File: src/rtl/fetch_unit.sv
// Single-outstanding instruction fetch unit: requests one word at a time,
// holds it until consumed, and handles branch redirects including in-flight aborts.
module fetch_unit #(
  parameter logic [31:0] RESET_PC = 32'h0000_0000
) (
  input  logic        clk,
  input  logic        rst,
  input  logic        redirect_en,
  input  logic [31:0] redirect_pc,
  output logic        imem_req,
  output logic [31:0] imem_addr,
  input  logic        imem_ack,
  input  logic [31:0] imem_rdata,
  output logic        inst_valid,
  output logic [31:0] inst,
  output logic [31:0] inst_pc,
  input  logic        inst_ready
);

  typedef enum logic [1:0] {IDLE, REQ, HOLD, DRAIN} state_t;

  state_t      state_q, state_d;
  logic [31:0] pc_q, pc_d;
  logic [31:0] abort_pc_q, abort_pc_d;
  logic [31:0] inst_q, inst_d;
  logic [31:0] inst_pc_q, inst_pc_d;
  logic [31:0] redir_pc;

  assign redir_pc = redirect_pc & ~32'h0000_0003;

  always_ff @(posedge clk or posedge rst) begin
    if (rst) begin
      state_q    <= IDLE;
      pc_q       <= RESET_PC;
      abort_pc_q <= RESET_PC;
      inst_q     <= 32'h0;
      inst_pc_q  <= 32'h0;
    end else begin
      state_q    <= state_d;
      pc_q       <= pc_d;
      abort_pc_q <= abort_pc_d;
      inst_q     <= inst_d;
      inst_pc_q  <= inst_pc_d;
    end
  end

  always_comb begin
    state_d    = state_q;
    pc_d       = pc_q;
    abort_pc_d = abort_pc_q;
    inst_d     = inst_q;
    inst_pc_d  = inst_pc_q;
    case (state_q)
      IDLE: begin
        state_d = REQ;
        if (redirect_en) pc_d = redir_pc;
      end
      REQ: begin
        if (redirect_en) begin
          pc_d = redir_pc;
          if (imem_ack) begin
            state_d = REQ;
          end else begin
            // The old request is still outstanding; remember where it went.
            abort_pc_d = pc_q;
            state_d    = DRAIN;
          end
        end else if (imem_ack) begin
          inst_d    = imem_rdata;
          inst_pc_d = pc_q;
          pc_d      = pc_q + 32'd4;
          state_d   = HOLD;
        end
      end
      HOLD: begin
        if (redirect_en) begin
          pc_d    = redir_pc;
          state_d = REQ;
        end else if (inst_ready) begin
          state_d = REQ;
        end
      end
      DRAIN: begin
        if (redirect_en) pc_d = redir_pc;
        if (imem_ack) state_d = REQ;
      end
      default: state_d = IDLE;
    endcase
  end

  assign imem_req   = (state_q == REQ) || (state_q == DRAIN);
  assign imem_addr  = (state_q == DRAIN) ? abort_pc_q : pc_q;
  assign inst_valid = (state_q == HOLD);
  assign inst       = inst_q;
  assign inst_pc    = inst_pc_q;

endmodule

File: config.mk
export PLATFORM = asap7
export DESIGN_NAME = fetch_unit
export DESIGN_NICKNAME = d
export VERILOG_FILES = /design/src/rtl/fetch_unit.sv
export SDC_FILE = /design/constraint.sdc
export NUM_CORES = 1
export LEC_CHECK = 0
export BUFFER_PORTS_ARGS = -buffer_cell BUFx2_ASAP7_75t_R
export CAP_MARGIN = 10
export CORE_MARGIN = 1
export CORE_UTILIZATION = 60
export CORNER = BC
export DETAILED_ROUTE_END_ITERATION = 12
export PLACE_DENSITY = 0.88
export SKIP_CTS_REPAIR_TIMING = 1
export SYNTH_ARGS = -nofsm -noshare
export SYNTH_HDL_FRONTEND = slang
export SYNTH_SLANG_ARGS = --single-unit
File: constraint.sdc
# times in ps, capacitances in fF
create_clock -name clk -period 640 [get_ports clk]
set_input_delay 64 -clock clk [delete_from_list [all_inputs] [get_ports clk]]
set_output_delay 64 -clock clk [all_outputs]
set_load 3 [all_outputs]
==> impl_metrics.csv, run 1 <==
group,metric,value,unit
outcome,status,"finished, final reports clean",
critical_path,critPathTopFamily,"simple AND/OR/NAND/NOR gates",
critical_path,crit_start,"state_q[0]",
pwr,intPower,0.782,mW
cells_and_area,layout_commonest_cell,"BUFx2",
critical_path,worstReg2RegEnd,"pc_q[31]",
die,ios,167,
pwr,ir_worst_vdd,2850,µV
pwr,p_leak,61.4,nW
cts,cts_buffers,17,
cts,clk_path_buf_depth,2,
critical_path,cp_num_cells,4,
pwr,swShare,33.8,%
place,dp_slack,300,ps
place,gp_congestion,0.551,
critical_path,crit_slowest_cell,"NOR2x1",
critical_path,cp.required,576,ps
cells_and_area,antenna_cells,0,
cells_and_area,seq_area,47.0,µm²
yosys,ys_top_cells_by_area,"DFFASRHQNx1, OA21x2, AOI21x1, AND2x2, BUFx2",
cells_and_area,areaGrowthSynthToFinish,22.9,%
cells_and_area,multi_input_area,40.3,µm²
critical_path,endpoint_kind,"output port",
yosys,ys_types,32,
sta,grt_setup_unrepaired,"false",
pwr,p_seq_share,37.9,%
yosys,ys_warn_count,1,
die,die_w,14.6,µm
detailed_routing,drtIter0Drc,154,
yosys,syn_inst,670,
cts,cts_max_level,4,
hold_path,hold_path_class,"primary input to register",
critical_path,crit_type,"register to output port",
detailed_routing,wl_per_cell,1.95,µm
detailed_routing,remaining_drc_errors,0,
sta,min_period,365,ps
critical_path,startpoint_type,"register",
detailed_routing,ant_nets,0,
cts,cts_tree,"done",
cts,cts.sinks,124,
die,rows,46,
yosys,syn_area,95.7,µm²
critical_path,rr_startpoint,"pc_q[3]",
critical_path,reg2reg_depth,5,
place,hpwl,1380,µm
pwr,power_density,10000,nW/µm²
place,placed_area,112,µm²
place,port_buffers,160,
pwr,comb_power_share,34.2,%
yosys,synth-seq-cells,124,
sta,finalHoldViolations,0,
pwr,p_clk_share,27.9,%
sta,clock.fmax,2740,MHz
detailed_routing,viasPerCell,6.81,
critical_path,regToRegSetupSlack,349,ps
detailed_routing,first_pass_iters,4,
cells_and_area,fin_area,118,µm²
grt,grt_max_degree,85,
cells_and_area,layout.nets,989,
run,maxCapViolCount,0,
place,placed_cells,991,
cts,clk_pin_slew,12,ps
detailed_routing,detailroute.via_count,6984,
cts,cts_root_buf,"BUFx4",
critical_path,crit_chain,"NOR2x1, AND2x2, AOI21x1, BUFx2",
sta,setup_viol,0,
cts,clk_latency,62,ps
critical_path,max_stage_delay,94,ps
grt,grt_pass1_vias,6312,
die,die-area,214,µm²
sta,worstMarginPinSlew,205,ps
yosys,synth_top_area_cell,"DFFASRHQNx1",
cells_and_area,stdcell_count,1025,
critical_path,worstPathMaxFanout,35,
cells_and_area,drive_gt1_share,44.4,%
yosys,synth_seq_area_share,49.1,%
sta,fin_crit_sh,57.0,%
sta,finClkSkew,4.30,ps
die,dieHeight,14.6,µm
die,start_util,61.2,%
grt,grt_use_total,11.5,%
grt,overflow,0,
sta,drv_slew,0,
sta,fin_tns_setup,0,ps
critical_path,arrival,301,ps
pwr,switchingPower,0.399,mW
yosys,synth.top_cell.area_share,49.1,%
cells_and_area,nFillCells,809,
grt,grt_pass1_wl,3160,µm
die,core_area,156,µm²
sta,postLayoutSetupSlackWorst,275,ps
cells_and_area,final_cell_mix,"BUFx2, DFFASRHQNx1, TIEHIx1",
sta,slew_headroom,36.0,%
critical_path,crit_buf_inv,1,
detailed_routing,wl,2000,µm
critical_path,critPathCapture,"imem_addr[26]",
yosys,syn_area_per_cell,0.143,µm²
-- flip-flops by register name (all words and copies together), names as in the netlist --
register / count
inst: 32
abort_pc_q: 30
inst_pc: 30
pc_q: 30
state_q: 2
-- logic make-up (layout without fill, tap and decap cells) --
family,count (synthesis),in the layout,share of synthesized area (%)
DFF,124,124,49.1
other,2,128,0.0914
xor gates and xnor gates,7,7,1.17
and+or+nand+nor,209,209,19.8
buffers and inverters,143,280,8.69
AOI/OAI and AO/OA,185,185,21.1
-- final cells by class --
class	count	area share, %
flip-flops and latches	124	40.0
clock buffers	21	3.66
clock inverters	11	0.806
repair buffers	166	11.1
tie cells	128	4.76
inverters	82	3.08
well taps	92	2.28
multi-input cells	401	34.3
-- cells in the mapped netlist --
cell type and instances:
TIELOx1 1, BUFx2 54, XOR2x2 7, TIEHIx1 1
OA21x2 86, AND4x1 2, OR4x1 15, OAI22x1 1
OR5x1 8, DFFASRHQNx1 124, OAI21x1 9, OA222x2 1
OR3x1 22, AO32x1 4, OA33x2 1, OA211x2 9
AND2x2 63, BUFx3 3, AO21x1 15, OR4x2 2
AO22x1 1, OA22x2 3, AOI22x1 2, NOR2x1 7
OR2x2 42, BUFx4f 2, NAND3x1 2, NAND2x1 43
INVx1 82, AND3x1 3, AOI21x1 53, BUFx6f 2
-- layer usage --
| layer | up-vias | share of wire [%] | track usage, % | wire, µm |
|---|---|---|---|---|
| M1 | 2552 | - | - | - |
| M2 | 3813 | 35 | 27.2 | 701 |
| M3 | 519 | 48 | 22.2 | 959 |
| M4 | 100 | 13 | 3.80 | 253 |
| M5 | 0 | 4.2 | 3.72 | 83 |
| M6 | 0 | 0 | 0 | 0 |
| M7 | - | 0 | 0 | 0 |
-- worst min-delay path by stage --
| stage | start | cells after the start | to | slack [ps] |
|---|---|---|---|---|
| after floorplan | abort_pc_q[17] | 1 | abort_pc_q[17] | 38 |
| after global placement | abort_pc_q[9] | 1 | abort_pc_q[9] | 38 |
| after detailed placement | abort_pc_q[14] | 1 | abort_pc_q[14] | 39 |
| after CTS | redirect_pc[15] | 2 | pc_q[15] | 14 |
| after global routing | redirect_pc[13] | 2 | pc_q[13] | 13 |
| final | redirect_pc[15] | 2 | pc_q[15] | 15 |
-- worst reg2reg max path, stage by stage (launching register included) --
cell         delay [ps]
DFFASRHQNx1          62
OR4x2                50
OR4x1                70
OR5x1                57
OR3x1                23
OA211x2              26
-- through the flow --
stage	power [mW]	hold WS, ps	util (%)
after floorplan	0.751	37.5	-
after global placement	0.851	38.5	71.1
after detailed placement	0.856	38.9	71.5
after CTS	1.18	14.2	74.8
after global routing	1.22	12.7	75.2
final	1.18	14.9	75.2
-- power by group through the flow --
stage	clock network, mW	registers [mW]	logic [mW]
4_1_cts	0.331	0.449	0.404
6_report	0.329	0.448	0.404
3_5_place_dp	0	0.454	0.402
2_1_floorplan	0	0.438	0.313
3_3_place_gp	0	0.452	0.399
5_1_grt	0.342	0.452	0.421
(Power assumes the default switching activity.)
==> inputs of run 2 (changes only) <==
Settings changed: CORE_UTILIZATION 60 to 56, PLACE_DENSITY 0.88 to 0.83.
Clock period 640 ps to 336 ps, I/O delays scaled along.
==> run 2 against run 1 <==
Against the previous run: the flow now finishes with violations (hold timing); register-to-register slack got worse by 300 ps; final area increased by 4.0%; combinational power increased by 94%; clock-buffer cell count increased by 2; first-iteration DRC count increased by 31%; sequential share of layout area decreased by 1.5 points; sequential cell count unchanged; utilization decreased by 2.8 points; worst setup slack got worse by 250 ps; total power increased by 90%; clock skew increased by 0.55 ps; critical path type unchanged; critical endpoint is now imem_addr[22]; largest cell class unchanged.
==> impl_metrics.csv, run 2 (synthesis gave the netlist of run 1 again) <==
group,metric,value,unit
outcome,failed_checks,"hold timing",
critical_path,regToRegSetupSlack,48,ps
die,die_w,15.1,µm
pwr,power_density,18400,nW/µm²
cells_and_area,layout.nets,1061,
sta,grt_setup_unrepaired,"false",
critical_path,crit_chain,"NOR2x1, BUFx6f, AND2x2, AOI21x1, BUFx2",
cells_and_area,largest_reg_flops,32,
critical_path,rr_startpoint,"pc_q[2]",
critical_path,endpoint_kind,"output port",
critical_path,crit_type,"register to output port",
grt,overflow,0,
grt,grt_use_total,10.9,%
grt,grt_pass1_vias,6313,
place,hpwl,1430,µm
critical_path,cp_num_cells,5,
detailed_routing,detailroute.via_count,7248,
sta,drv_slew,0,
critical_path,max_stage_delay,67,ps
detailed_routing,first_pass_iters,3,
cts,cts_root_buf,"BUFx4",
cells_and_area,multi_input_area,40.3,µm²
cts,cts_buffers,17,
outcome,status,"finished, violations left",
detailed_routing,viasPerCell,6.59,
sta,finClkSkew,4.85,ps
sta,min_period,310,ps
place,gp_congestion,0.556,
pwr,finalPower,2.24,mW
critical_path,arrival,276,ps
sta,holdWs,-0.343,ps
hold_path,hold_path_class,"primary input to asynchronous set/reset pin",
cts,clk_latency,62,ps
detailed_routing,remaining_drc_errors,0,
cells_and_area,final_cell_mix,"BUFx2, DFFASRHQNx1, TIEHIx1",
cts,clk_path_buf_depth,2,
grt,grt_pass1_wl,3180,µm
cells_and_area,nFillCells,849,
die,ios,167,
place,port_buffers,160,
sta,fin_tns_setup,0,ps
die,core_area,169,µm²
critical_path,startpoint_type,"register",
pwr,p_leak,63.8,nW
cells_and_area,layout_commonest_cell,"BUFx2",
cts,clk_pin_slew,11,ps
sta,fin_crit_sh,92.1,%
cells_and_area,antenna_cells,0,
sta,clock.fmax,3230,MHz
cells_and_area,areaGrowthSynthToFinish,27.7,%
sta,setup_viol,0,
detailed_routing,drtIter0Drc,202,
die,die-area,227,µm²
cts,cts_max_level,4,
cts,cts_tree,"done",
detailed_routing,wl,2080,µm
run,maxCapViolCount,0,
sta,slew_headroom,52.7,%
critical_path,worstReg2RegEnd,"pc_q[29]",
pwr,ir_worst_vdd,5030,µV
critical_path,reg2reg_depth,6,
cells_and_area,drive_gt1_share,48.3,%
critical_path,crit_slowest_cell,"DFFASRHQNx1",
critical_path,worstPathMaxFanout,19,
cells_and_area,seq_area,47.0,µm²
detailed_routing,ant_nets,0,
critical_path,critPathTopFamily,"simple AND/OR/NAND/NOR gates",
detailed_routing,wl_per_cell,1.89,µm
sta,finalHoldViolations,1,
critical_path,cp.required,302,ps
grt,grt_max_degree,72,
die,rows,48,
cts,cts.sinks,124,
die,start_util,56.7,%
die,dieHeight,15.1,µm
sta,worstMarginPinSlew,151,ps
critical_path,crit_buf_inv,2,
==> run 2: cell count changes in the layout (fill, tap and decap cells not counted) <==
cell,previous run,this run
INVx4,2,4
INVx3,6,3
BUFx2,160,228
BUFx16f,3,0
BUFx8,0,2
INVx5,4,2
BUFx6f,0,5
BUFx12f,1,0
BUFx3,2,7
BUFx12,4,2
==> run 2: final cells by class <==
cell class                      instances  share of cell area [%]
Timing Repair Buffer                  238                    14.6
Multi-Input combinational cell        401                    33.0
Tap cell                               96                    2.29
Tie cell                              128                    4.58
Sequential cell                       124                    38.5
Clock inverter                          8                   0.573
Inverter                               82                    2.96
Clock buffer                           23                    3.54
==> run 2: worst min-delay path: cells and delay by family <==
family / cells / cell delay [ps]
buffers and inverters: 3 / 53
==> run 2: how the worst max path moves through the flow <==
| stage | from | to | slack, ps |
|---|---|---|---|
| 2_1_floorplan | rst | abort_pc_q[10] | 72 |
| 3_3_place_gp | pc_q[3] | pc_q[29] | 58 |
| 3_5_place_dp | pc_q[3] | pc_q[29] | 57 |
| 4_1_cts | state_q[0] | imem_addr[28] | 29 |
| 5_1_grt | state_q[0] | imem_addr[28] | 16 |
| 6_report | state_q[0] | imem_addr[22] | 26 |
==> run 2: power breakdown <==
part | internal [mW] | leakage [nW] | switching [mW] | total [mW]
sequential | 0.748 | 15.2 | 0.104 | 0.852
clock | 0.369 | 4.58 | 0.238 | 0.607
combinational | 0.372 | 44.0 | 0.412 | 0.785
==> run 2: metal layers <==
metal / wire (µm) / vias to the layer above / global-route usage, %
M1: - / 2695 / -
M7: 0 / - / 0
M4: 262 / 85 / 4.11
M2: 745 / 3887 / 25.7
M3: 1000 / 581 / 21.0
M5: 73 / 0 / 3.06
M6: 0 / 0 / 0
==> run 2: per-stage QoR <==
stage	setup WS, ps	instance area (µm²)	hold WS [ps]	instances	utilization (%)
finish	26.4	122	-0.343	1100	72.4
global route	16.4	122	0.0626	1100	72.4
floorplan	72.1	101	34.2	796	-
global placement	58.4	112	38.3	1003	66.6
CTS	29.4	117	-16.3	1034	69.6
detailed placement	57.2	112	38.8	1003	66.6
==> inputs of run 3 (changes only) <==
Settings changed: CORE_UTILIZATION 56 to 50, PLACE_DENSITY 0.83 to 0.75.
==> run 3 against run 2 <==
Against the previous run: the flow now finishes without violations; highest routed layer unchanged; critical path type unchanged; via count decreased by 0.28%; clock skew is 0.68 ps lower; first-iteration DRC count decreased by 34%; worst setup slack better by 6.9 ps; global-route usage down 0.82 points; hold slack better by 3.5 ps; largest cell class unchanged; final area grew 1.1%; utilization shrank 6.0 points.
==> impl_metrics.csv, run 3 (synthesis gave the netlist of run 1 again) <==
group,metric,value,unit
cells_and_area,antenna_cells,0,
die,ios,167,
pwr,p_leak,65.0,nW
critical_path,endpoint_kind,"output port",
sta,setup_viol,0,
die,core_area,186,µm²
cells_and_area,areaGrowthSynthToFinish,29.1,%
die,dieHeight,15.8,µm
hold_path,min_from,"redirect_pc[28]",
cells_and_area,layout_commonest_cell,"BUFx2",
pwr,intPower,1.57,mW
detailed_routing,m2_length,798,µm
detailed_routing,wl_m3,1010,µm
sta,slew_headroom,58.1,%
cts,cts.sinks,124,
hold_path,worst_hold_path.endpoint,"pc_q[28]",
pwr,swShare,32.4,%
hold_path,hold_path_class,"primary input to register",
critical_path,regToRegSetupSlack,52,ps
sta,min_period,303,ps
pwr,power_density,18800,nW/µm²
cells_and_area,layout.nets,1063,
cells_and_area,final_cell_mix,"BUFx2, DFFASRHQNx1, TIEHIx1",
critical_path,worstReg2RegEnd,"pc_q[22]",
place,port_buffers,160,
place,placed_area,113,µm²
detailed_routing,remaining_drc_errors,0,
place,gp_congestion,0.537,
critical_path,cp.required,302,ps
pwr,p_seq_share,36.6,%
hold_path,worstHoldPathCells,4,
detailed_routing,wl,2130,µm
grt,grt_pass1_vias,6425,
die,die-area,251,µm²
grt,grt_max_degree,53,
detailed_routing,detailroute.via_count,7228,
sta,fin_tns_setup,0,ps
critical_path,crit_type,"register to output port",
detailed_routing,wl_m4,254,µm
cts,clk_path_buf_depth,2,
sta,finalHoldViolations,0,
cts,cts_buffers,17,
sta,fin_crit_sh,90.1,%
critical_path,startpoint_type,"register",
sta,grt_setup_unrepaired,"false",
critical_path,rr_startpoint,"pc_q[2]",
pwr,switchingPower,0.754,mW
cells_and_area,fin_area,123,µm²
critical_path,worstPathMaxFanout,22,
die,start_util,51.5,%
grt,overflow,0,
sta,drv_slew,0,
critical_path,reg2reg_depth,6,
cts,cts_tree,"done",
sta,clock.fmax,3300,MHz
pwr,p_clk_share,29.4,%
critical_path,arrival,269,ps
cts,cts_max_level,4,
die,rows,50,
detailed_routing,drtIter0Drc,133,
die,die_w,15.8,µm
run,maxCapViolCount,0,
cts,clk_pin_slew,11,ps
detailed_routing,ant_nets,0,
sta,finClkSkew,4.17,ps
detailed_routing,first_pass_iters,4,
place,hpwl,1440,µm
grt,grt_pass1_wl,3240,µm
detailed_routing,viasPerCell,6.53,
cells_and_area,drive_gt1_share,48.5,%
pwr,ir_worst_vdd,4820,µV
sta,worstMarginPinSlew,134,ps
cells_and_area,nFillCells,1027,
grt,grt_use_total,10.1,%
detailed_routing,wl_per_cell,1.93,µm
cells_and_area,largest_reg_flops,32,
cts,clk_latency,61,ps
pwr,comb_power_share,34.0,%
outcome,status,"finished, final reports clean",
cts,cts_root_buf,"BUFx4",
run 3: worst max-delay path by stage:
stage                    start        endpoint  slack, ps  cells past startpoint
floorplan                  rst  abort_pc_q[10]         72                      1
finish              state_q[0]   imem_addr[30]         33                      5
CTS                 state_q[0]   imem_addr[30]         34                      5
global route        state_q[0]   imem_addr[30]         24                      5
global placement       pc_q[2]        pc_q[22]         58                      6
detailed placement     pc_q[2]        pc_q[22]         58                      6
run 3: power groups by stage:
| stage | sequential (mW) | combinational [mW] | clock, mW |
|---|---|---|---|
| floorplan | 0.835 | 0.595 | 0 |
| global placement | 0.859 | 0.769 | 0 |
| detailed placement | 0.861 | 0.773 | 0 |
| CTS | 0.851 | 0.775 | 0.688 |
| global route | 0.860 | 0.826 | 0.704 |
| finish | 0.851 | 0.790 | 0.682 |
run 3: area by class of cell:
cell class | count | area (µm²) | share of cell area, %
inverters | 82 | 3.62 | 2.93
repair buffers | 240 | 18.3 | 14.8
tie cells | 128 | 5.60 | 4.53
multi-input cells | 401 | 40.3 | 32.6
clock inverters | 6 | 0.496 | 0.401
well taps | 100 | 2.92 | 2.36
flip-flops and latches | 124 | 47.0 | 38.1
clock buffers | 26 | 5.25 | 4.25
run 3: critical path: stages (launching register included):
cell and delay [ps]:
DFFASRHQNx1 66, NOR2x1 52, BUFx6f 34, AND2x2 20
AOI21x1 9, BUFx2 21
run 3: metrics by stage:
step | std cells | power [mW] | setup slack (ps) | hold WS (ps) | util [%]
2_1_floorplan | 796 | 1.43 | 72.1 | 34.2 | -
3_3_place_gp | 1009 | 1.63 | 57.5 | 38.4 | 60.7
3_5_place_dp | 1009 | 1.63 | 57.9 | 39.0 | 60.7
4_1_cts | 1041 | 2.31 | 34.2 | -16.2 | 63.8
5_1_grt | 1107 | 2.39 | 23.7 | 0.299 | 66.4
6_report | 1107 | 2.32 | 33.3 | 3.16 | 66.4
run 3: metal layers:
| metal | share of wire [%] | global-route usage (%) | up-vias |
|---|---|---|---|
| M3 | 47 | 18.9 | 497 |
| M2 | 37 | 24.8 | 3952 |
| M6 | 0 | 0 | 0 |
| M7 | 0 | 0 | - |
| M1 | - | - | 2700 |
| M4 | 12 | 3.53 | 79 |
| M5 | 3.3 | 2.76 | 0 |
